**src/rtl/seq_mult_unit_pkg.sv**
```systemverilog
// Shared constants for the sequential multiplier: state encoding, operand
// width and result latency as seen by the hazard unit.
package seq_mult_unit_pkg;

    localparam int MULT_WIDTH   = 32;
    localparam int MULT_LATENCY = 33;

    typedef enum logic [1:0] {
        IDLE = 2'b00,
        RUN  = 2'b01,
        FIX  = 2'b10
    } mult_state_e;

endpackage

```
**src/rtl/seq_mult_unit_if.sv**
```systemverilog
// Request/result bundle between the execute stage (master) and the multiplier (slave).
interface seq_mult_unit_if;
    import seq_mult_unit_pkg::*;

    logic                  start_mult;
    logic                  mult_sign;
    logic [MULT_WIDTH-1:0] srca;
    logic [MULT_WIDTH-1:0] srcb;
    logic                  busy;
    logic                  done;
    logic [MULT_WIDTH-1:0] prod_hi;
    logic [MULT_WIDTH-1:0] prod_lo;

    modport master (
        output start_mult, mult_sign, srca, srcb,
        input  busy, done, prod_hi, prod_lo
    );

    modport slave (
        input  start_mult, mult_sign, srca, srcb,
        output busy, done, prod_hi, prod_lo
    );

endinterface

```
**src/rtl/seq_mult_unit.sv**
```systemverilog
// Radix-2 shift-add multiplier: sign-magnitude operands, WIDTH iterations,
// then a single fix-up cycle that applies the sign and publishes hi/lo.
module seq_mult_unit
    import seq_mult_unit_pkg::*;
#(
    parameter int WIDTH = MULT_WIDTH,
    parameter int CNT_W = 5
) (
    input  logic           clk,
    input  logic           reset,
    seq_mult_unit_if.slave bus
);

    if (CNT_W != $clog2(WIDTH)) begin : g_bad_cnt_w
        $error("CNT_W must equal clog2(WIDTH)");
    end

    mult_state_e            r_state;
    mult_state_e            w_next;
    logic [CNT_W-1:0]       r_cnt;
    logic [WIDTH-1:0]       r_mcand;
    logic [2*WIDTH-1:0]     r_acc;
    logic                   r_neg;
    logic                   r_done;
    logic [WIDTH-1:0]       r_hi;
    logic [WIDTH-1:0]       r_lo;

    logic [WIDTH-1:0]       w_abs_a;
    logic [WIDTH-1:0]       w_abs_b;
    logic [WIDTH:0]         w_sum;
    logic [WIDTH:0]         w_upper;
    logic [2*WIDTH-1:0]     w_acc_shift;
    logic [2*WIDTH-1:0]     w_prod;

    assign w_abs_a = (bus.mult_sign && bus.srca[WIDTH-1]) ? -bus.srca : bus.srca;
    assign w_abs_b = (bus.mult_sign && bus.srcb[WIDTH-1]) ? -bus.srcb : bus.srcb;

    // Low half of the accumulator starts as the multiplier and is shifted out
    // one bit per iteration while the product fills in from the top.
    assign w_sum       = {1'b0, r_acc[2*WIDTH-1:WIDTH]} + {1'b0, r_mcand};
    assign w_upper     = r_acc[0] ? w_sum : {1'b0, r_acc[2*WIDTH-1:WIDTH]};
    assign w_acc_shift = {w_upper, r_acc[WIDTH-1:1]};
    assign w_prod      = r_neg ? -r_acc : r_acc;

    always_ff @(posedge clk) begin
        if (reset) r_state <= IDLE;
        else       r_state <= w_next;
    end

    always_comb begin
        w_next = r_state;
        case (r_state)
            IDLE:    if (bus.start_mult) w_next = RUN;
            RUN:     if (r_cnt == CNT_W'(WIDTH - 1)) w_next = FIX;
            FIX:     w_next = IDLE;
            default: w_next = IDLE;
        endcase
    end

    always_ff @(posedge clk) begin
        if (reset) begin
            r_cnt   <= '0;
            r_mcand <= '0;
            r_acc   <= '0;
            r_neg   <= 1'b0;
            r_done  <= 1'b0;
            r_hi    <= '0;
            r_lo    <= '0;
        end else begin
            r_done <= 1'b0;
            case (r_state)
                IDLE: begin
                    if (bus.start_mult) begin
                        r_mcand <= w_abs_a;
                        r_acc   <= {{WIDTH{1'b0}}, w_abs_b};
                        r_neg   <= bus.mult_sign & (bus.srca[WIDTH-1] ^ bus.srcb[WIDTH-1]);
                        r_cnt   <= '0;
                    end
                end
                RUN: begin
                    r_acc <= w_acc_shift;
                    r_cnt <= r_cnt + 1'b1;
                end
                FIX: begin
                    {r_hi, r_lo} <= w_prod;
                    r_done       <= 1'b1;
                end
                default: ;
            endcase
        end
    end

    assign bus.busy    = (r_state != IDLE);
    assign bus.done    = r_done;
    assign bus.prod_hi = r_hi;
    assign bus.prod_lo = r_lo;

endmodule

```
**src/flat_wrapper.sv**
```systemverilog
// flat-port wrapper written by rule: the top's interface ports become plain ports
module seq_mult_unit_flat import seq_mult_unit_pkg::*;
#(
    parameter int WIDTH = MULT_WIDTH,
    parameter int CNT_W = 5
)
  (clk, reset, bus_start_mult, bus_mult_sign, bus_srca, bus_srcb, bus_busy, bus_done, bus_prod_hi, bus_prod_lo);
  seq_mult_unit_if bus_i ();
  input  logic clk;
  input  logic reset;
  input wire logic [$bits(bus_i.start_mult)-1:0] bus_start_mult;
  input wire logic [$bits(bus_i.mult_sign)-1:0] bus_mult_sign;
  input wire logic [$bits(bus_i.srca)-1:0] bus_srca;
  input wire logic [$bits(bus_i.srcb)-1:0] bus_srcb;
  output wire logic [$bits(bus_i.busy)-1:0] bus_busy;
  output wire logic [$bits(bus_i.done)-1:0] bus_done;
  output wire logic [$bits(bus_i.prod_hi)-1:0] bus_prod_hi;
  output wire logic [$bits(bus_i.prod_lo)-1:0] bus_prod_lo;
  assign bus_i.start_mult = bus_start_mult;
  assign bus_i.mult_sign = bus_mult_sign;
  assign bus_i.srca = bus_srca;
  assign bus_i.srcb = bus_srcb;
  assign bus_busy = bus_i.busy;
  assign bus_done = bus_i.done;
  assign bus_prod_hi = bus_i.prod_hi;
  assign bus_prod_lo = bus_i.prod_lo;
  seq_mult_unit #(.WIDTH(WIDTH), .CNT_W(CNT_W)) u_core (.clk(clk), .reset(reset), .bus(bus_i));
endmodule
```
**config.mk**
```make
export PLATFORM = ihp-sg13g2
export DESIGN_NAME = seq_mult_unit_flat
export DESIGN_NICKNAME = d
export VERILOG_FILES = /design/src/rtl/seq_mult_unit_pkg.sv /design/src/rtl/seq_mult_unit_if.sv /design/src/rtl/seq_mult_unit.sv /design/src/flat_wrapper.sv
export SDC_FILE = /design/constraint.sdc
export NUM_CORES = 1
export LEC_CHECK = 0
export ABC_AREA = 1
export ABC_CLOCK_PERIOD_IN_PS = 3700
export BUFFER_PORTS_ARGS = -buffer_cell sg13g2_buf_1
export CAP_MARGIN = 20
export CORE_ASPECT_RATIO = 0.5
export CORE_MARGIN = 25
export CORE_UTILIZATION = 45
export CTS_BUF_LIST = sg13g2_buf_8
export DETAILED_ROUTE_END_ITERATION = 10
export GPL_ROUTABILITY_DRIVEN = 0
export GPL_TIMING_DRIVEN = 0
export PLACE_DENSITY = 0.73
export SETUP_SLACK_MARGIN = 0.3
export SYNTH_ARGS = -nofsm -noshare
export SYNTH_HDL_FRONTEND = slang
export SYNTH_SLANG_ARGS = --single-unit
```
**constraint.sdc**
```tcl
create_clock -name clk -period 3.7 [get_ports clk]
set_input_delay 0.37 -clock clk [delete_from_list [all_inputs] [get_ports clk]]
set_output_delay 0.37 -clock clk [all_outputs]
set_load 0.005 [all_outputs]
```
**ihp-sg13g2_excerpts/config.mk**
```make
# Some lines of ihp-sg13g2/config.mk
# A value set with ?= is a default, which the design's own settings replace.
export DONT_USE_CELLS += \
sg13g2_lgcp_1 \
sg13g2_sighold \
sg13g2_slgcp_1 \
sg13g2_dfrbp_2
export CORE_MARGIN ?= 17.5
export PLACE_DENSITY ?= 0.65
export MIN_ROUTING_LAYER    ?= Metal2
export MAX_ROUTING_LAYER    ?= Metal5
```
**ihp-sg13g2_excerpts/tech.lef**
```lef
# Some lines of ihp-sg13g2/lef/sg13g2_tech.lef
LAYER Metal1
  TYPE ROUTING ;
  DIRECTION HORIZONTAL ;
  PITCH 0.42 ;
  WIDTH 0.16 ;
END Metal1
LAYER Metal2
  TYPE ROUTING ;
  DIRECTION VERTICAL ;
  PITCH 0.48 ;
  WIDTH 0.20 ;
END Metal2
LAYER Metal3
  TYPE ROUTING ;
  DIRECTION HORIZONTAL ;
  PITCH 0.42 ;
  WIDTH 0.20 ;
END Metal3
LAYER Metal4
  TYPE ROUTING ;
  DIRECTION VERTICAL ;
  PITCH 0.48 ;
  WIDTH 0.20 ;
END Metal4
LAYER Metal5
  TYPE ROUTING ;
  DIRECTION HORIZONTAL ;
  PITCH 0.42 ;
  WIDTH 0.20 ;
END Metal5
# Some lines of ihp-sg13g2/lef/sg13g2_stdcell.lef
SITE CoreSite
  CLASS CORE ;
  SIZE 0.48 BY 3.78 ;
END CoreSite
```
**ihp-sg13g2_excerpts/setRC.tcl**
```tcl
# Some lines of ihp-sg13g2/setRC.tcl
# Resistance in kohm and capacitance in pF, per um of wire. Final timing uses extracted values instead.
set_layer_rc -layer Metal2 -resistance 2.53519E-03 -capacitance 1.69121E-04
set_layer_rc -layer Metal3 -resistance 1.54329E-03 -capacitance 1.82832E-04
set_layer_rc -layer Metal4 -resistance 6.31424E-04 -capacitance 1.66454E-04
set_layer_rc -layer Metal5 -resistance 6.84051E-04 -capacitance 8.57431E-05
set_wire_rc -signal -resistance 2.07259E-03 -capacitance 1.73072E-04
set_wire_rc -clock -resistance 2.48603E-03 -capacitance 1.44812E-04
```
**ihp-sg13g2_excerpts/cells.lib**
```liberty
/* Excerpt of the cell library that the flow read, with its values unchanged. It holds, for a
   selection of cell families, the type with the most total area after synthesis (run 1). Some cells
   of the worst setup path after synthesis (run 1) are included. Delay tables are given for some
   arcs of that path. Other cells, attributes and tables are omitted. */
/* ihp-sg13g2/lib/sg13g2_stdcell_typ_1p20V_25C.lib */
library (sg13g2_stdcell_typ_1p20V_25C) {
  delay_model : table_lookup;
  capacitive_load_unit (1,pf);
  leakage_power_unit : "1pW";
  time_unit : "1ns";
  voltage_unit : "1V";
  nom_temperature : 25;
  nom_voltage : 1.2;
  operating_conditions (sg13g2_stdcell_typ_1p20V_25C) {
    process : 1;
    temperature : 25;
    voltage : 1.2;
  }
  lu_table_template (TIMING_DELAY_7x7ds1) {
    variable_1 : input_net_transition;
    variable_2 : total_output_net_capacitance;
  }
  cell (sg13g2_a21oi_1) {
    area : 9.072;
    cell_leakage_power : 114.477;
    pin (Y) {
      direction : "output";
      function : "!((A1*A2)+B1)";
    }
    pin (A1) {
      direction : "input";
      capacitance : 0.00301392;
      rise_capacitance : 0.00298592;
      fall_capacitance : 0.00304192;
    }
    pin (A2) {
      direction : "input";
      capacitance : 0.00304949;
      rise_capacitance : 0.00309582;
      fall_capacitance : 0.00300316;
    }
    pin (B1) {
      direction : "input";
      capacitance : 0.00287829;
      rise_capacitance : 0.0029488;
      fall_capacitance : 0.00280779;
    }
  }
  cell (sg13g2_dfrbpq_1) {
    area : 48.9888;
    cell_leakage_power : 510.516;
    pin (Q) {
      direction : "output";
      function : "IQ";
    }
    pin (CLK) {
      direction : "input";
      capacitance : 0.00276968;
      rise_capacitance : 0.00296935;
      fall_capacitance : 0.00253673;
    }
    pin (D) {
      direction : "input";
      capacitance : 0.00141962;
      rise_capacitance : 0.00140953;
      fall_capacitance : 0.00142972;
    }
    pin (RESET_B) {
      direction : "input";
      capacitance : 0.00508666;
      rise_capacitance : 0.00509659;
      fall_capacitance : 0.00507838;
    }
    ff (IQ,IQN) {
      clear : "RESET_B'";
      clocked_on : "CLK";
      next_state : "D";
    }
  }
  cell (sg13g2_inv_1) {
    area : 5.4432;
    pin (Y) {
      direction : "output";
      function : "!(A)";
      timing () {
        related_pin : "A";
        timing_sense : negative_unate;
        timing_type : combinational;
        cell_rise (TIMING_DELAY_7x7ds1) {
          index_1 ("0.0186, 0.0966, 0.174, 0.3294, 0.6408, 1.263, 2.5074");
          index_2 ("0.001, 0.0234, 0.039, 0.0648, 0.108, 0.18, 0.3");
          values ( \
            "0.0205647, 0.0848969, 0.128137, 0.199515, 0.318905, 0.518173, 0.849492", \
            "0.0398334, 0.127379, 0.172342, 0.243951, 0.363448, 0.563548, 0.894211", \
            "0.0494593, 0.16103, 0.211237, 0.285953, 0.405855, 0.604919, 0.93662", \
            "0.06145, 0.213087, 0.276414, 0.363301, 0.491278, 0.693125, 1.02497", \
            "0.0755205, 0.288689, 0.374069, 0.487653, 0.64212, 0.86334, 1.20383", \
            "0.0904964, 0.386189, 0.508826, 0.663145, 0.869187, 1.1435, 1.52963", \
            "0.103076, 0.507299, 0.680755, 0.904929, 1.19043, 1.56201, 2.05537" \
          );
        }
      }
    }
    pin (A) {
      direction : "input";
      capacitance : 0.00286745;
      rise_capacitance : 0.0029192;
      fall_capacitance : 0.00281571;
    }
  }
  cell (sg13g2_nand2_1) {
    area : 7.2576;
    cell_leakage_power : 81.2456;
    pin (Y) {
      direction : "output";
      function : "!(A*B)";
    }
    pin (A) {
      direction : "input";
      capacitance : 0.00288593;
      rise_capacitance : 0.00292764;
      fall_capacitance : 0.00284422;
    }
    pin (B) {
      direction : "input";
      capacitance : 0.00297812;
      rise_capacitance : 0.00309603;
      fall_capacitance : 0.0028602;
    }
  }
  cell (sg13g2_nand2_2) {
    area : 10.8864;
    pin (Y) {
      direction : "output";
      function : "!(A*B)";
      timing () {
        related_pin : "A";
        timing_sense : negative_unate;
        timing_type : combinational;
        cell_fall (TIMING_DELAY_7x7ds1) {
          index_1 ("0.0186, 0.0966, 0.174, 0.3294, 0.6408, 1.263, 2.5074");
          index_2 ("0.001, 0.0468, 0.078, 0.1296, 0.216, 0.36, 0.6");
          values ( \
            "0.027759, 0.128487, 0.194985, 0.3049, 0.488909, 0.795165, 1.30555", \
            "0.0486642, 0.169885, 0.237191, 0.347275, 0.531201, 0.837848, 1.34838", \
            "0.0604594, 0.205843, 0.277278, 0.388975, 0.572965, 0.879277, 1.39052", \
            "0.0763355, 0.262417, 0.345925, 0.467489, 0.655471, 0.962134, 1.4726", \
            "0.099341, 0.346731, 0.452737, 0.598365, 0.809961, 1.12933, 1.64114", \
            "0.131764, 0.467953, 0.607116, 0.796369, 1.05556, 1.42464, 1.97195", \
            "0.178595, 0.631576, 0.82412, 1.07624, 1.41814, 1.88283, 2.53313" \
          );
        }
      }
    }
    pin (A) {
      direction : "input";
      capacitance : 0.00559162;
      rise_capacitance : 0.00568422;
      fall_capacitance : 0.00549903;
    }
    pin (B) {
      direction : "input";
      capacitance : 0.00571313;
      rise_capacitance : 0.00595231;
      fall_capacitance : 0.00547395;
    }
  }
  cell (sg13g2_nor2_1) {
    area : 7.2576;
    pin (Y) {
      direction : "output";
      function : "!(A+B)";
      timing () {
        related_pin : "B";
        timing_sense : negative_unate;
        timing_type : combinational;
        cell_rise (TIMING_DELAY_7x7ds1) {
          index_1 ("0.0186, 0.0966, 0.174, 0.3294, 0.6408, 1.263, 2.5074");
          index_2 ("0.001, 0.0234, 0.039, 0.0648, 0.108, 0.18, 0.3");
          values ( \
            "0.0354437, 0.167884, 0.257977, 0.406183, 0.654438, 1.06774, 1.75696", \
            "0.0583183, 0.203188, 0.293381, 0.442158, 0.690831, 1.10461, 1.79402", \
            "0.0706742, 0.236449, 0.327929, 0.476635, 0.725244, 1.14, 1.82824", \
            "0.0875366, 0.294866, 0.395804, 0.54924, 0.798443, 1.21217, 1.90141", \
            "0.110238, 0.382659, 0.507416, 0.682432, 0.944948, 1.36212, 2.05097", \
            "0.139966, 0.503209, 0.664244, 0.885028, 1.19355, 1.64636, 2.34522", \
            "0.178398, 0.659607, 0.878351, 1.16965, 1.5666, 2.11326, 2.89652" \
          );
        }
      }
    }
    pin (A) {
      direction : "input";
      capacitance : 0.00304068;
      rise_capacitance : 0.00301218;
      fall_capacitance : 0.00306918;
    }
    pin (B) {
      direction : "input";
      capacitance : 0.00291906;
      rise_capacitance : 0.00299277;
      fall_capacitance : 0.00284534;
    }
  }
  cell (sg13g2_o21ai_1) {
    area : 9.072;
    cell_leakage_power : 126.64;
    pin (Y) {
      direction : "output";
      function : "!((A1+A2)*B1)";
    }
    pin (A1) {
      direction : "input";
      capacitance : 0.00337155;
      rise_capacitance : 0.00346418;
      fall_capacitance : 0.00327892;
    }
    pin (A2) {
      direction : "input";
      capacitance : 0.0033406;
      rise_capacitance : 0.00352754;
      fall_capacitance : 0.00315366;
    }
    pin (B1) {
      direction : "input";
      capacitance : 0.00320963;
      rise_capacitance : 0.00329962;
      fall_capacitance : 0.00311964;
    }
  }
  cell (sg13g2_xnor2_1) {
    area : 14.5152;
    cell_leakage_power : 194.767;
    pin (Y) {
      direction : "output";
      function : "!(A^B)";
    }
    pin (A) {
      direction : "input";
      capacitance : 0.00562179;
      rise_capacitance : 0.00565498;
      fall_capacitance : 0.0055886;
    }
    pin (B) {
      direction : "input";
      capacitance : 0.00508831;
      rise_capacitance : 0.00510961;
      fall_capacitance : 0.00506701;
    }
  }
}
```
# --- After elaboration in Yosys (flattened, before gate mapping) ---
# Index checks and enable logic that the tools add are counted.
totals:
  register_bits: 169
  output_inout_bits: 66
  elab_cells: 40
classes:
  add_sub_neg: 5
  n_eq_ne: 5
  muxes: 12
  bitwise: 2
  reduce_logical: 8
op_table:
  columns: ["operator", "count"]
  rows:
  - ["64-bit two-way mux", 2]
  - ["64-bit case mux with 2 select lines", 1]
  - ["32-bit two-way mux", 2]
  - ["32-bit negator", 2]
  - ["64-bit negator", 1]
  - ["32-bit by 32-bit adder with 33-bit output", 1]
  - ["33-bit two-way mux", 1]
  - ["5-bit case mux with 2 select lines", 1]
  - ["2-bit AND reduction", 3]
  - ["5-bit by 1-bit adder with 5-bit output, second input constant", 1]
  - ["5-bit == test, second input constant", 1]
  - ["5-bit two-way mux", 1]
  - ["2-bit two-way mux", 2]
  - ["2-bit case mux with 2 select lines", 1]
  - ["2-bit nonzero test", 2]
  - ["2-bit by 1-bit == test with 1-bit output, second input constant", 1]
  - ["2-bit == test, second input constant", 1]
  - ["1-bit logical AND", 2]
  - ["2-bit logical NOT", 1]
  - ["2-bit by 1-bit != test with 1-bit output, second input constant", 1]
  - ["2-bit != test, second input constant", 1]
  - ["1-bit AND", 1]
  - ["1-bit two-way mux", 1]
  - ["1-bit bitwise XOR", 1]

# --- Logic depth before layout (Yosys ltp) ---
# Gate-level depths: netlist (run 1).
depth:
  depth_word: 4
  mapped_depth: 37
  depth_no_buf: 36

# --- Worst setup path before layout (run 1) ---
# Ideal clock, no wire load.
synth_timing:
  kind: "input-to-reg"
  from: "input port bus_srcb[0]"
  to: "register u_core.r_acc[31]"
  setup_ps: 138
  t_arrival_ps: 2654
  t_required_ps: 3562
  slack_ps: 908
  stages: 28
  n_path_buf: 0
  cell_sequence: "inv_1 -> nand3_1 -> or2_1 -> nor2_1 -> nand2_2 -> nor2_2 -> nand3_1 -> nor2_1 -> nand2_1 -> nor2_2 -> nand2_2 -> nor3_1 -> nand2_2 -> nor2_2 -> nand2_2 -> nor3_1 -> nand2_1 -> nor2_2 -> nand2_2 -> nor3_1 -> nand2_1 -> nor2_1 -> nand2_1 -> nor2_1 -> nand2_1 -> o21ai_1 -> nand3_1 -> a221oi_1"
synth_via:
  elab_chain_len: 4
synth_rtl:
  columns: ["item", "line", "text"]
  rows:
  - ["from (decl)", "flat_wrapper.sv:14", "input wire logic [$bits(bus_i.srcb)-1:0] bus_srcb;"]
  - ["32-bit negator", "seq_mult_unit.sv:36", "assign w_abs_b = (bus.mult_sign && bus.srcb[WIDTH-1]) ? -bus.srcb : bus.srcb;"]
  - ["32-bit two-way mux", "seq_mult_unit.sv:36", null]
  - ["64-bit two-way mux", "seq_mult_unit.sv:73", "if (bus.start_mult) begin"]
  - ["64-bit case mux with 2 select lines", "seq_mult_unit.sv:71", "case (r_state)"]
  - ["to (signal assigned)", "seq_mult_unit.sv:75", "r_acc <= {{WIDTH{1'b0}}, w_abs_b};"]
  - ["to (signal assigned)", "seq_mult_unit.sv:81", "r_acc <= w_acc_shift;"]
  - ["to (decl)", "seq_mult_unit.sv:22", "logic [2*WIDTH-1:0] r_acc;"]
# Every way passes these cells. The select of a mux whose other input is x is not followed.
# A chain may end at the register's enable or synchronous reset.

# --- Worst setup path in the final report (run 1) ---
layout_timing:
  from: "register u_core.r_acc[0]"
  to: "register u_core.r_lo[15], in the netlist u_core.bus.prod_lo[15]"
layout_via:
  elab_chain_len: 2
layout_rtl:
  columns: ["item", "line", "text"]
  rows:
  - ["64-bit negator", "seq_mult_unit.sv:43", "assign w_prod = r_neg ? -r_acc : r_acc;"]
  - ["64-bit two-way mux", "seq_mult_unit.sv:43", null]
  - ["to (signal assigned)", "seq_mult_unit.sv:85", "{r_hi, r_lo} <= w_prod;"]
  - ["to (decl)", "seq_mult_unit.sv:26", "logic [WIDTH-1:0] r_lo;"]
# Every way passes these cells.

# --- Cells and area after synthesis (run 1), for the excerpt's cell types ---
synth_cell_usage:
  columns: ["cell_type", "count", "area_um2"]
  rows:
  - ["dfrbpq_1", 169, 8279.1]
  - ["nand2_1", 282, 2046.6]
  - ["xnor2_1", 127, 1843.4]
  - ["o21ai_1", 190, 1723.7]
  - ["a21oi_1", 100, 907.2]
  - ["inv_1", 143, 778.4]
  - ["nor2_1", 105, 762.0]
  - ["nand2_2", 17, 185.1]
  - ["other types (27)", 316, 3233.9]
  - ["all cells", 1449, 19759.5]

# --- Worst setup path after synthesis (run 1), arc by arc ---
# Ideal clock, no wire load.
synth_launch:
  kind: "input-to-reg"
  port_arrival_ns: 0.3700
synth_path_arcs:
  columns: ["cell_type", "pins", "edge_in_out", "input_slew_ns", "fanout", "load_cap_pF", "arc_delay_ns"]
  rows:
  - ["inv_1", "A -> Y", "fall -> rise", 0.0000, 4, 0.0123, 0.0457]
  - ["nand3_1", "B -> Y", "rise -> fall", 0.0541, 2, 0.0051, 0.0906]
  - ["or2_1", "B -> X", "fall -> fall", 0.0714, 2, 0.0057, 0.1213]
  - ["nor2_1", "B -> Y", "fall -> rise", 0.0366, 2, 0.0087, 0.0871]
  - ["nand2_2", "A -> Y", "rise -> fall", 0.0917, 2, 0.0083, 0.0665]
  - ["nor2_2", "B -> Y", "fall -> rise", 0.0497, 3, 0.0089, 0.0652]
  - ["nand3_1", "A -> Y", "rise -> fall", 0.0595, 2, 0.0057, 0.0871]
  - ["nor2_1", "B -> Y", "fall -> rise", 0.0772, 2, 0.0059, 0.0838]
  - ["nand2_1", "A -> Y", "rise -> fall", 0.0770, 2, 0.0083, 0.0824]
  - ["nor2_2", "B -> Y", "fall -> rise", 0.0678, 2, 0.0087, 0.0703]
  - ["nand2_2", "A -> Y", "rise -> fall", 0.0616, 3, 0.0088, 0.0584]
  - ["nor3_1", "C -> Y", "fall -> rise", 0.0459, 2, 0.0087, 0.1331]
  - ["(+4 left out)", null, null, null, null, null, null]
  - ["nand2_1", "A -> Y", "rise -> fall", 0.1160, 2, 0.0083, 0.0947]
  - ["nor2_2", "B -> Y", "fall -> rise", 0.0743, 2, 0.0087, 0.0724]
  - ["nand2_2", "A -> Y", "rise -> fall", 0.0627, 3, 0.0088, 0.0588]
  - ["nor3_1", "C -> Y", "fall -> rise", 0.0461, 2, 0.0059, 0.1082]
  - ["nand2_1", "A -> Y", "rise -> fall", 0.1161, 2, 0.0057, 0.0810]
  - ["nor2_1", "B -> Y", "fall -> rise", 0.0612, 2, 0.0059, 0.0785]
  - ["nand2_1", "A -> Y", "rise -> fall", 0.0742, 2, 0.0057, 0.0689]
  - ["nor2_1", "B -> Y", "fall -> rise", 0.0539, 2, 0.0059, 0.0761]
  - ["nand2_1", "A -> Y", "rise -> fall", 0.0730, 2, 0.0060, 0.0699]
  - ["o21ai_1", "A2 -> Y", "fall -> rise", 0.0553, 1, 0.0029, 0.0861]
  - ["nand3_1", "A -> Y", "rise -> fall", 0.0708, 1, 0.0029, 0.0734]
  - ["a221oi_1", "B1 -> Y", "fall -> rise", 0.0582, 1, 0.0014, 0.1127]
synth_capture:
  t_arrival_ns: 2.6540
  t_required_ns: 3.5621
  slack_ns: 0.9081

==> metrics.cfg, run 1 <==
[status]
outcome=finished with violations
failed_checks=fanout limit

[critical_path]
worst_path_most_repeated_cell=buf_1
cp_slowest_cell=dfrbpq_2
critPathTopFamily=buffers and inverters
slowest_delay_ns=0.20
worstPathArrival_ns=3.72
reg2reg_to=u_core.bus.prod_lo[15]$_SDFFE_PP0P_
worst-r2r-setup-slack_ns=0.16
path_max_fanout=3
cp.buffers_inverters=28
startpoint_type=register
r2r_cells=42
rr_startpoint=u_core.r_acc[0]$_SDFFE_PP0P_
worstSetupEndpointType=register
path_class=reg -> reg
crit_required_ns=3.88

[logic_synthesis]
synth_area_leaders=dfrbpq_1 (42%), nand2_1 (10%), xnor2_1 (9.3%), o21ai_1 (8.7%), a21oi_1 (4.6%)
ys.flop_type=dfrbpq_1
netlist_instances=1449
synth_cell_types=35
synth-seq-area-share_pct=41.90
synth_area_per_cell_sq_um=13.64
synth-seq-cells=169
netlist_area_sq_um=19760
synth_area_leader_cell=dfrbpq_1
yosysWarnings=1
synth_top_area_share_pct=41.90
synth_common_cells=nand2_1 (282), o21ai_1 (190), dfrbpq_1 (169), inv_1 (143), xnor2_1 (127)
yosysMostFrequentCell=nand2_1

[pwr]
leakage_nw=1245
peakVddDrop_uv=6772
powerDensity_nw_per_um2=205.9
p_total_mw=4.983

[die]
die_x_um=346.4
io_pins=134
dieArea_sq_um=68640
placementRows=38
n_tap_cell=0
coreArea_sq_um=42470
die_h_um=198.2
start_util_pct=46.53

[min_path]
hold_path_class=in -> reg
holdPathEnd=u_core.r_cnt[1]$_SDFFE_PP0P_
min_delay_path_depth=2
holdCritStartpoint=reset

[route]
wl_metal2_mm=25.83
via_count=10950
routed_wl_mm=49.75
dr_wl_metal3_mm=21.39
dr_wl_metal4_mm=2.488
highest_layer=Metal5
ant_nets=0
drt-wirelength-per-cell_um=25.54
vias_per_cell=5.621
drt_iter0_drc=710
drtPass1Iterations=5
post-route-drc-count=0

[sta]
max_freq_ghz=0.2827
setup_viol_count_final=0
fin_hold_ws_ns=0.1720
hold_viol_final=0
worstMarginPinSlew_ns=0.3747
fin_crit_ns=3.537
slew_viol_final=0
fin_skew_ns=0.008908
drv_fanout=1
fin_crit_sh_pct=95.60
rsz0062_at_grt=yes
final.setup.worst_slack_ns=0.1628
relSlewSlack_pct=85.06

[placed_design]
io_buffer_count=132
hpwl_mm=39.67
pre_cts_ws_ns=0.3079

[global_routing]
overflow=0
grt_max_degree=17
grt_pass1_vias=10180
grt_pass1_wl_mm=72.12
grt_antenna_before_repair=0
grt_usage_pct=9.046

[cts]
cts_tree=done
path_clk_slew_ns=0.03
clk_path_buf_depth=3
clock_latency_ns=0.31
cts.htree.levels=5
cts_root_buf=buf_8
cts_buffers=49
cts_sinks=169

[finish]
drive_above_1_share_pct=6.160
diodes=0
syn_to_final_growth_pct=22.49
final_nets=2009

[job]
cap_violations=0

[worst reg2reg max path, delay by kind of cell, from the launching register on]
family,cells,stage delay (ns)
flops,1,0.20
simple gates,12,1.10
xor+xnor,1,0.11
buf+inv,28,1.91
compound gates,1,0.06
[flip-flops by register name (all words and copies together), names as in the netlist]
register and cells:
u_core.bus.prod_hi 32, u_core.bus.done 1, u_core.r_cnt 5, u_core.r_mcand 32, u_core.r_acc 64, u_core.r_state 2, u_core.r_neg 1, u_core.bus.prod_lo 32
[how the worst max path moves through the flow]
stage	from	to	slack, ns	depth (start not counted)
detailed placement	u_core.r_acc[0]$_SDFFE_PP0P_	u_core.bus.prod_hi[24]$_SDFFE_PP0P_	0.31	29
floorplan	bus_srcb[0]	u_core.r_acc[31]$_SDFFE_PP0P_	0.91	28
CTS	u_core.r_acc[0]$_SDFFE_PP0P_	u_core.bus.prod_hi[23]$_SDFFE_PP0P_	0.30	29
finish	u_core.r_acc[0]$_SDFFE_PP0P_	u_core.bus.prod_lo[15]$_SDFFE_PP0P_	0.16	42
global placement	u_core.r_acc[0]$_SDFFE_PP0P_	u_core.bus.prod_hi[24]$_SDFFE_PP0P_	0.38	29
global route	u_core.r_acc[2]$_SDFFE_PP0P_	u_core.bus.prod_lo[15]$_SDFFE_PP0P_	-0.02	42
[stage by stage]
stage	utilization (%)	setup TNS, ns	instance area [sq um]	std cells
detailed placement	52.85	0	22450	1819
global placement	51.66	0	21940	1749
CTS	55.72	0	23670	1878
floorplan	-	0	20980	1617
global route	57.00	-0.02103	24210	1948
finish	57.00	0	24210	1948
[cell families after synthesis]
logic type / after synthesis / share of synthesized area, %
DFF: 169 / 41.90
other: 1 / 0.03673
xor gates and xnor gates: 143 / 10.50
AOI/OAI and AO/OA: 372 / 17.89
buffers and inverters: 227 / 7.640
and+or+nand+nor: 537 / 22.03
[metal layers]
metal / GRT usage [%] / up-vias
Metal1: - / 5695
Metal2: 22.39 / 4860
Metal3: 14.59 / 386
Metal4: 0.06852 / 9
Metal5: 0 / -
[what timing repair did]
action,CTS,global route
setup buffers,1,70
hold buffers,0,0
pin swaps,2,30
setup endpoints to repair,1,22
hold endpoints to repair,0,0
resized for setup,0,9
[layout make-up]
class / instances / area [sq um]
fill: 2433 / 18260
multi-input combinational: 1052 / 9994
sequential: 169 / 8285
timing repair buffer: 273 / 1989
tie: 169 / 1227
clock buffer: 49 / 1156
inverter: 151 / 854.6
buffer: 76 / 655.0
clock inverter: 9 / 48.99
[placed cells by master (no fill, tap or decap), drive strengths merged, types with 18 or more instances in the layout]
cell and n:
buf 396, o21ai 190, nand2b 39, nor3 18
xnor2 127, nand2 299, inv 160, dfrbpq 169
nand3 32, tiehi 169, nor2 121, a21oi 103
a22oi 78
[power by group]
part | total [mW] | internal, mW | switching (mW)
combinational | 0.733 | 0.275 | 0.457
sequential | 2.70 | 2.65 | 0.0542
clock | 1.55 | 0.977 | 0.574
total | 4.98 | 3.90 | 1.08
No activity file was read; power rests on OpenSTA's default activity.
==> run 2: changes to the inputs <==
CELL_PAD_IN_SITES_DETAIL_PLACEMENT = 0   (was default)
CELL_PAD_IN_SITES_GLOBAL_PLACEMENT = 1   (was default)
HOLD_SLACK_MARGIN = 0.1   (was default)
PLACE_DENSITY = 0.89   (was 0.73)
SLEW_MARGIN = 40   (was default)
==> run 2 against run 1 <==
Effect of this change: the flow still finishes with violations (fanout limit); flip-flop and latch count is the same; combinational power down 4.2%; core utilization decreased by 0.10 points; largest cell class unchanged.
==> metrics.cfg, run 2 (synthesis gave the netlist of run 1 again) <==
[global_routing]
grt_pass1_vias=10390  ; +2.1%
overflow=0  ; unchanged
grt_max_degree=17  ; unchanged
grt_usage_pct=9.085  ; +0.038 points
grt_antenna_before_repair=0  ; unchanged
grt_pass1_wl_mm=72.42  ; +0.42%

[cts]
cts_sinks=169  ; unchanged
cts_root_buf=buf_8
cts_hold_buf=0  ; unchanged
cts_buffers=49  ; unchanged
clock_latency_ns=0.32  ; about the same
path_clk_slew_ns=0.03  ; about the same
cts.htree.levels=5  ; unchanged
cts_tree=done
clk_path_buf_depth=3  ; unchanged

[pwr]
p_int_mw=3.887  ; -0.25%
p_seq_share_pct=54.4  ; +0.2 points
pwr-share-clk_pct=31.4  ; +0.3 points
combPwrFrac_pct=14.2  ; -0.5 points
p_sw_share_pct=21.56  ; -0.21 points
leakage_nw=1231  ; -1.2%
switching_power_mw=1.069  ; -1.5%
powerDensity_nw_per_um2=205.2  ; -0.33%
peakVddDrop_uv=4326  ; -36%

[route]
vias_per_cell=5.519  ; -1.8%
drt-wirelength-per-cell_um=25.03  ; -2.0%
via_count=10710  ; -2.2%
ant_nets=0  ; unchanged
drt_iter0_drc=479  ; -33%
drtPass1Iterations=5  ; unchanged
routed_wl_mm=48.56  ; -2.4%
post-route-drc-count=0  ; unchanged

[critical_path]
worst_path_most_repeated_cell=nor2_2
worstSetupEndpointType=register
path_class=reg -> reg
path_max_fanout=5  ; +2
worstPathArrival_ns=3.57  ; -0.15 ns
reg2reg_to=u_core.bus.prod_hi[8]$_SDFFE_PP0P_
cp_slowest_cell=dfrbpq_2
worst-r2r-setup-slack_ns=0.32  ; +0.16 ns
startpoint_type=register
rr_startpoint=u_core.r_acc[0]$_SDFFE_PP0P_
slowest_delay_ns=0.21  ; about the same
crit_required_ns=3.89  ; about the same
r2r_cells=33  ; -21%

[die]
coreArea_sq_um=42470  ; unchanged
start_util_pct=46.53  ; unchanged
dieArea_sq_um=68640  ; unchanged
die_x_um=346.4  ; unchanged
n_tap_cell=0  ; unchanged
placementRows=38  ; unchanged
io_pins=134  ; unchanged
die_h_um=198.2  ; unchanged

[sta]
max_freq_ghz=0.2958  ; +4.6%
fin_crit_sh_pct=91.38  ; -4.2 points
fin_skew_ns=0.01304  ; +0.004133 ns
worstMarginPinSlew_ns=0.3217  ; -0.05299 ns
rsz0062_at_grt=yes
hold_viol_final=0  ; unchanged
relSlewSlack_pct=87.17  ; +2.1 points
fin_crit_ns=3.381  ; -0.1562 ns
setup_tns_ns=0  ; unchanged
drv_fanout=1  ; unchanged
slew_viol_final=0  ; unchanged
final.setup.worst_slack_ns=0.3191  ; +0.1562 ns
setup_viol_count_final=0  ; unchanged
fin_hold_ws_ns=0.1693  ; -0.002678 ns

[finish]
final_common_cell=buf_1
stdcell_count=1940  ; -0.41%
layout_common_cells=buf_1 (327), nand2_1 (282), o21ai_1 (190)
largest_register=u_core.r_acc
largest_register_ffs=64  ; unchanged
drive_above_1_share_pct=6.546  ; +0.39 points
diodes=0  ; unchanged
final_nets=2001  ; -0.40%
syn_to_final_growth_pct=22.27

[placed_design]
pre_cts_ws_ns=0.1973  ; -0.1106 ns
io_buffer_count=132  ; unchanged
placedCellCount=1819  ; unchanged
hpwl_mm=39.40  ; -0.69%

[min_path]
hold_path_class=in -> reg
holdPathEnd=u_core.r_mcand[31]$_SDFFE_PP0P_
min_delay_path_depth=2  ; unchanged
holdCritStartpoint=reset

[status]
outcome=finished with violations
failed_checks=fanout limit

[job]
cap_violations=0  ; unchanged

==> run 2: metal layers <==
metal / wire length [um] / GRT usage (%)
Metal5: 340 / 0.1769
Metal4: 1786 / 0.1433
Metal3: 21370 / 14.78
Metal2: 25070 / 22.01
==> run 2: layout make-up <==
class / instances / area (sq um)
inverters: 151 / 856.4
clock inverters: 9 / 48.99
multi-input cells: 1052 / 9996
flip-flops and latches: 169 / 8286
plain buffers: 76 / 655.0
fillers: 2519 / 18310
repair buffers: 265 / 1940
clock buffers: 49 / 1156
tie cells: 169 / 1227
==> run 2: repair_timing <==
item	CTS	global route
setup buffers	0	63
gates resized for setup	0	15
endpoints found under the setup margin	0	24
==> run 2: power groups by stage <==
stage,Combinational [mW],Clock (mW),Sequential [mW]
2_1_floorplan,0.443,0,2.71
3_3_place_gp,0.628,0,2.72
3_5_place_dp,0.662,0,2.72
4_1_cts,0.665,1.57,2.70
5_1_grt,0.783,1.66,2.71
6_report,0.702,1.56,2.70
==> run 2: metrics by stage <==
step | cell area (sq um) | total power, mW | util (%)
after floorplan | 20980 | 3.150 | -
after global placement | 21940 | 3.343 | 51.66
after detailed placement | 22450 | 3.380 | 52.85
after CTS | 23650 | 4.930 | 55.69
after global routing | 24160 | 5.148 | 56.90
final | 24160 | 4.958 | 56.90
==> run 2: worst max path at each step <==
stage                                       startpoint                             endpoint
after floorplan                            bus_srcb[0]        u_core.r_acc[31]$_SDFFE_PP0P_
after global placement                     bus_srca[1]      u_core.r_mcand[31]$_SDFFE_PP0P_
after detailed placement                   bus_srca[1]      u_core.r_mcand[31]$_SDFFE_PP0P_
after CTS                 u_core.r_acc[1]$_SDFFE_PP0P_  u_core.bus.prod_hi[31]$_SDFFE_PP0P_
after global routing      u_core.r_acc[0]$_SDFFE_PP0P_   u_core.bus.prod_hi[8]$_SDFFE_PP0P_
final                     u_core.r_acc[0]$_SDFFE_PP0P_   u_core.bus.prod_hi[8]$_SDFFE_PP0P_
==> run 2: worst max-delay path: cells and delay by family (launching register included) <==
kind	cells	cell delay, ns
buffers and inverters	10	0.66
AOI/OAI and AO/OA	2	0.19
DFF	1	0.21
xor gates and xnor gates	1	0.16
and+or+nand+nor	20	2.03
==> run 3: changes to the inputs <==
==> constraint.sdc (replaced) <==
create_clock -name clk -period 3.7 [get_ports clk]
set_input_delay 0.555 -clock clk [delete_from_list [all_inputs] [get_ports clk]]
set_output_delay 0.555 -clock clk [all_outputs]
set_load 0.005 [all_outputs]
==> run 3 against run 2 <==
Effect of this change: the flow still finishes with violations (fanout limit); count of clock-buffer cells in the layout stayed put; largest cell class unchanged; clock skew hardly changed; die area stayed put; total power is 0.12% higher; sequential share of layout area is 0.36 points lower; fmax is 0.31% higher.
==> metrics.cfg, run 3 (synthesis gave the netlist of run 1 again) <==
[critical_path]
rr_startpoint=u_core.r_acc[0]$_SDFFE_PP0P_
worst-r2r-setup-slack_ns=0.33  ; about the same
reg2reg_to=u_core.bus.prod_hi[8]$_SDFFE_PP0P_
worst_path_most_repeated_cell=nor2_2
worstPathArrival_ns=3.56  ; about the same
path_class=reg -> reg
startpoint_type=register
cp_slowest_cell=dfrbpq_2
worstSetupEndpointType=register
slowest_delay_ns=0.21  ; about the same
crit_required_ns=3.89  ; about the same
r2r_cells=33  ; unchanged
path_max_fanout=5  ; unchanged

[sta]
fin_skew_ns=0.01327  ; +0.0002317 ns
drv_fanout=1  ; unchanged
rsz0062_at_grt=yes
setup_tns_ns=0  ; unchanged
fin_crit_sh_pct=91.09  ; -0.29 points
fin_crit_ns=3.370  ; -0.01061 ns
setup_viol_count_final=0  ; unchanged
slew_viol_final=0  ; unchanged
final.setup.worst_slack_ns=0.3297  ; +0.01061 ns
worstMarginPinSlew_ns=0.3547  ; +0.03298 ns
relSlewSlack_pct=85.86  ; -1.3 points
max_freq_ghz=0.2967  ; +0.31%
hold_viol_final=0  ; unchanged

[placed_design]
io_buffer_count=132  ; unchanged
hpwl_mm=39.40  ; unchanged
pre_cts_ws_ns=0.01234  ; -0.1850 ns

[die]
io_pins=134  ; unchanged
placementRows=38  ; unchanged
die_x_um=346.4  ; unchanged
dieArea_sq_um=68640  ; unchanged
start_util_pct=46.53  ; unchanged
die_h_um=198.2  ; unchanged
n_tap_cell=0  ; unchanged
coreArea_sq_um=42470  ; unchanged

[pwr]
pwr-share-clk_pct=31.3  ; about the same
p_seq_share_pct=54.4  ; about the same
powerDensity_nw_per_um2=203.2  ; -0.94%
p_sw_share_pct=21.57  ; about the same
peakVddDrop_uv=4264  ; -1.4%
combPwrFrac_pct=14.3  ; about the same
p_total_mw=4.963  ; +0.12%
p_int_mw=3.892  ; +0.11%
leakage_nw=1220  ; -0.91%
switching_power_mw=1.071  ; +0.14%

[cts]
clk_path_buf_depth=3  ; unchanged
path_clk_slew_ns=0.03  ; about the same
cts_root_buf=buf_8
cts_tree=done
cts_sinks=169  ; unchanged
clock_latency_ns=0.32  ; about the same
cts.htree.levels=5  ; unchanged
cts_buffers=49  ; unchanged

[route]
ant_nets=0  ; unchanged
wl_metal2_mm=25.32  ; +1.0%
drtPass1Iterations=5  ; unchanged
vias_per_cell=5.491  ; -0.52%
dr_wl_metal3_mm=21.55  ; +0.83%
drt-wirelength-per-cell_um=25.01  ; about the same
highest_layer=Metal5
via_count=10750  ; +0.35%
dr_wl_metal4_mm=1.783  ; -0.17%
drt_iter0_drc=497  ; +3.8%
routed_wl_mm=48.95  ; +0.79%
post-route-drc-count=0  ; unchanged

[global_routing]
grt_antenna_before_repair=0  ; unchanged
grt_usage_pct=9.085  ; unchanged
grt_pass1_wl_mm=72.42  ; unchanged
grt_pass1_vias=10390  ; unchanged
overflow=0  ; unchanged
grt_max_degree=17  ; unchanged

[min_path]
holdPathEnd=u_core.r_cnt[2]$_SDFFE_PP0P_
min_delay_path_depth=2  ; unchanged
holdCritStartpoint=u_core.r_cnt[2]$_SDFFE_PP0P_
hold_path_class=reg -> reg

[finish]
syn_to_final_growth_pct=23.58
fillCellCount=2498  ; -0.83%
largest_register=u_core.r_acc
register_area_sq_um=8286  ; unchanged
drive_above_1_share_pct=7.256  ; +0.71 points
largest_register_ffs=64  ; unchanged
multi_input_area_sq_um=10040  ; +0.42%
final_nets=2018  ; +0.85%
layout_common_cells=buf_1 (341), nand2_1 (281), o21ai_1 (190)
final_common_cell=buf_1
diodes=0  ; unchanged

[job]
cap_violations=0  ; unchanged

[status]
failed_checks=fanout limit
outcome=finished with violations

run 3: timing repair:
item                       4_1_cts  5_1_grt
setup buffers                    0       80
hold buffers                     0        0
setup endpoints to repair        0       28
resized for setup                0       37
run 3: power groups by stage:
stage | Sequential (mW) | Clock, mW | Combinational (mW)
6_report | 2.70 | 1.56 | 0.709
5_1_grt | 2.71 | 1.66 | 0.789
4_1_cts | 2.70 | 1.57 | 0.665
3_5_place_dp | 2.72 | 0 | 0.662
3_3_place_gp | 2.72 | 0 | 0.628
2_1_floorplan | 2.71 | 0 | 0.443
run 3: worst max-delay path by stage:
stage / start / end / slack [ns] / cells after the start
2_1_floorplan: bus_srcb[0] / u_core.r_acc[31]$_SDFFE_PP0P_ / 0.72 / 28
3_3_place_gp: bus_srca[1] / u_core.r_mcand[31]$_SDFFE_PP0P_ / 0.08 / 26
3_5_place_dp: bus_srca[1] / u_core.r_mcand[31]$_SDFFE_PP0P_ / 0.01 / 26
4_1_cts: bus_srca[1] / u_core.r_mcand[31]$_SDFFE_PP0P_ / 0.34 / 26
5_1_grt: u_core.r_acc[0]$_SDFFE_PP0P_ / u_core.bus.prod_hi[8]$_SDFFE_PP0P_ / 0.1 / 33
6_report: u_core.r_acc[0]$_SDFFE_PP0P_ / u_core.bus.prod_hi[8]$_SDFFE_PP0P_ / 0.33 / 33
run 3: per-layer routing:
metal	vias to the layer above	global-route usage, %
Metal1	5708	-
Metal2	4749	22.01
Metal3	278	14.78
Metal4	10	0.1433
Metal5	-	0.1769
run 3: per-stage QoR:
stage               hold slack [ns]  cells  area, sq um  utilization (%)
detailed placement           0.2836   1819        22450            52.85
finish                       0.2913   1957        24420            57.50
global placement             0.2764   1749        21940            51.66
global route                 0.3120   1957        24420            57.50
CTS                          0.2913   1877        23650            55.69
floorplan                    0.2614   1617        20980                -
run 3: layout make-up:
cell class	count	share of cell area (%)
clock inverters	9	0.2006
plain buffers	76	2.682
flip-flops and latches	169	33.93
inverters	151	3.596
clock buffers	49	4.733
multi-input cells	1052	41.10
repair buffers	282	8.737
tie cells	169	5.022
run 3: worst max-delay path: cells and delay by family, from the launching register on:
kind / cells / cell delay [ns]
compound gates: 2 / 0.20
xor+xnor: 1 / 0.16
buf+inv: 10 / 0.65
flops: 1 / 0.21
simple gates: 20 / 2.04
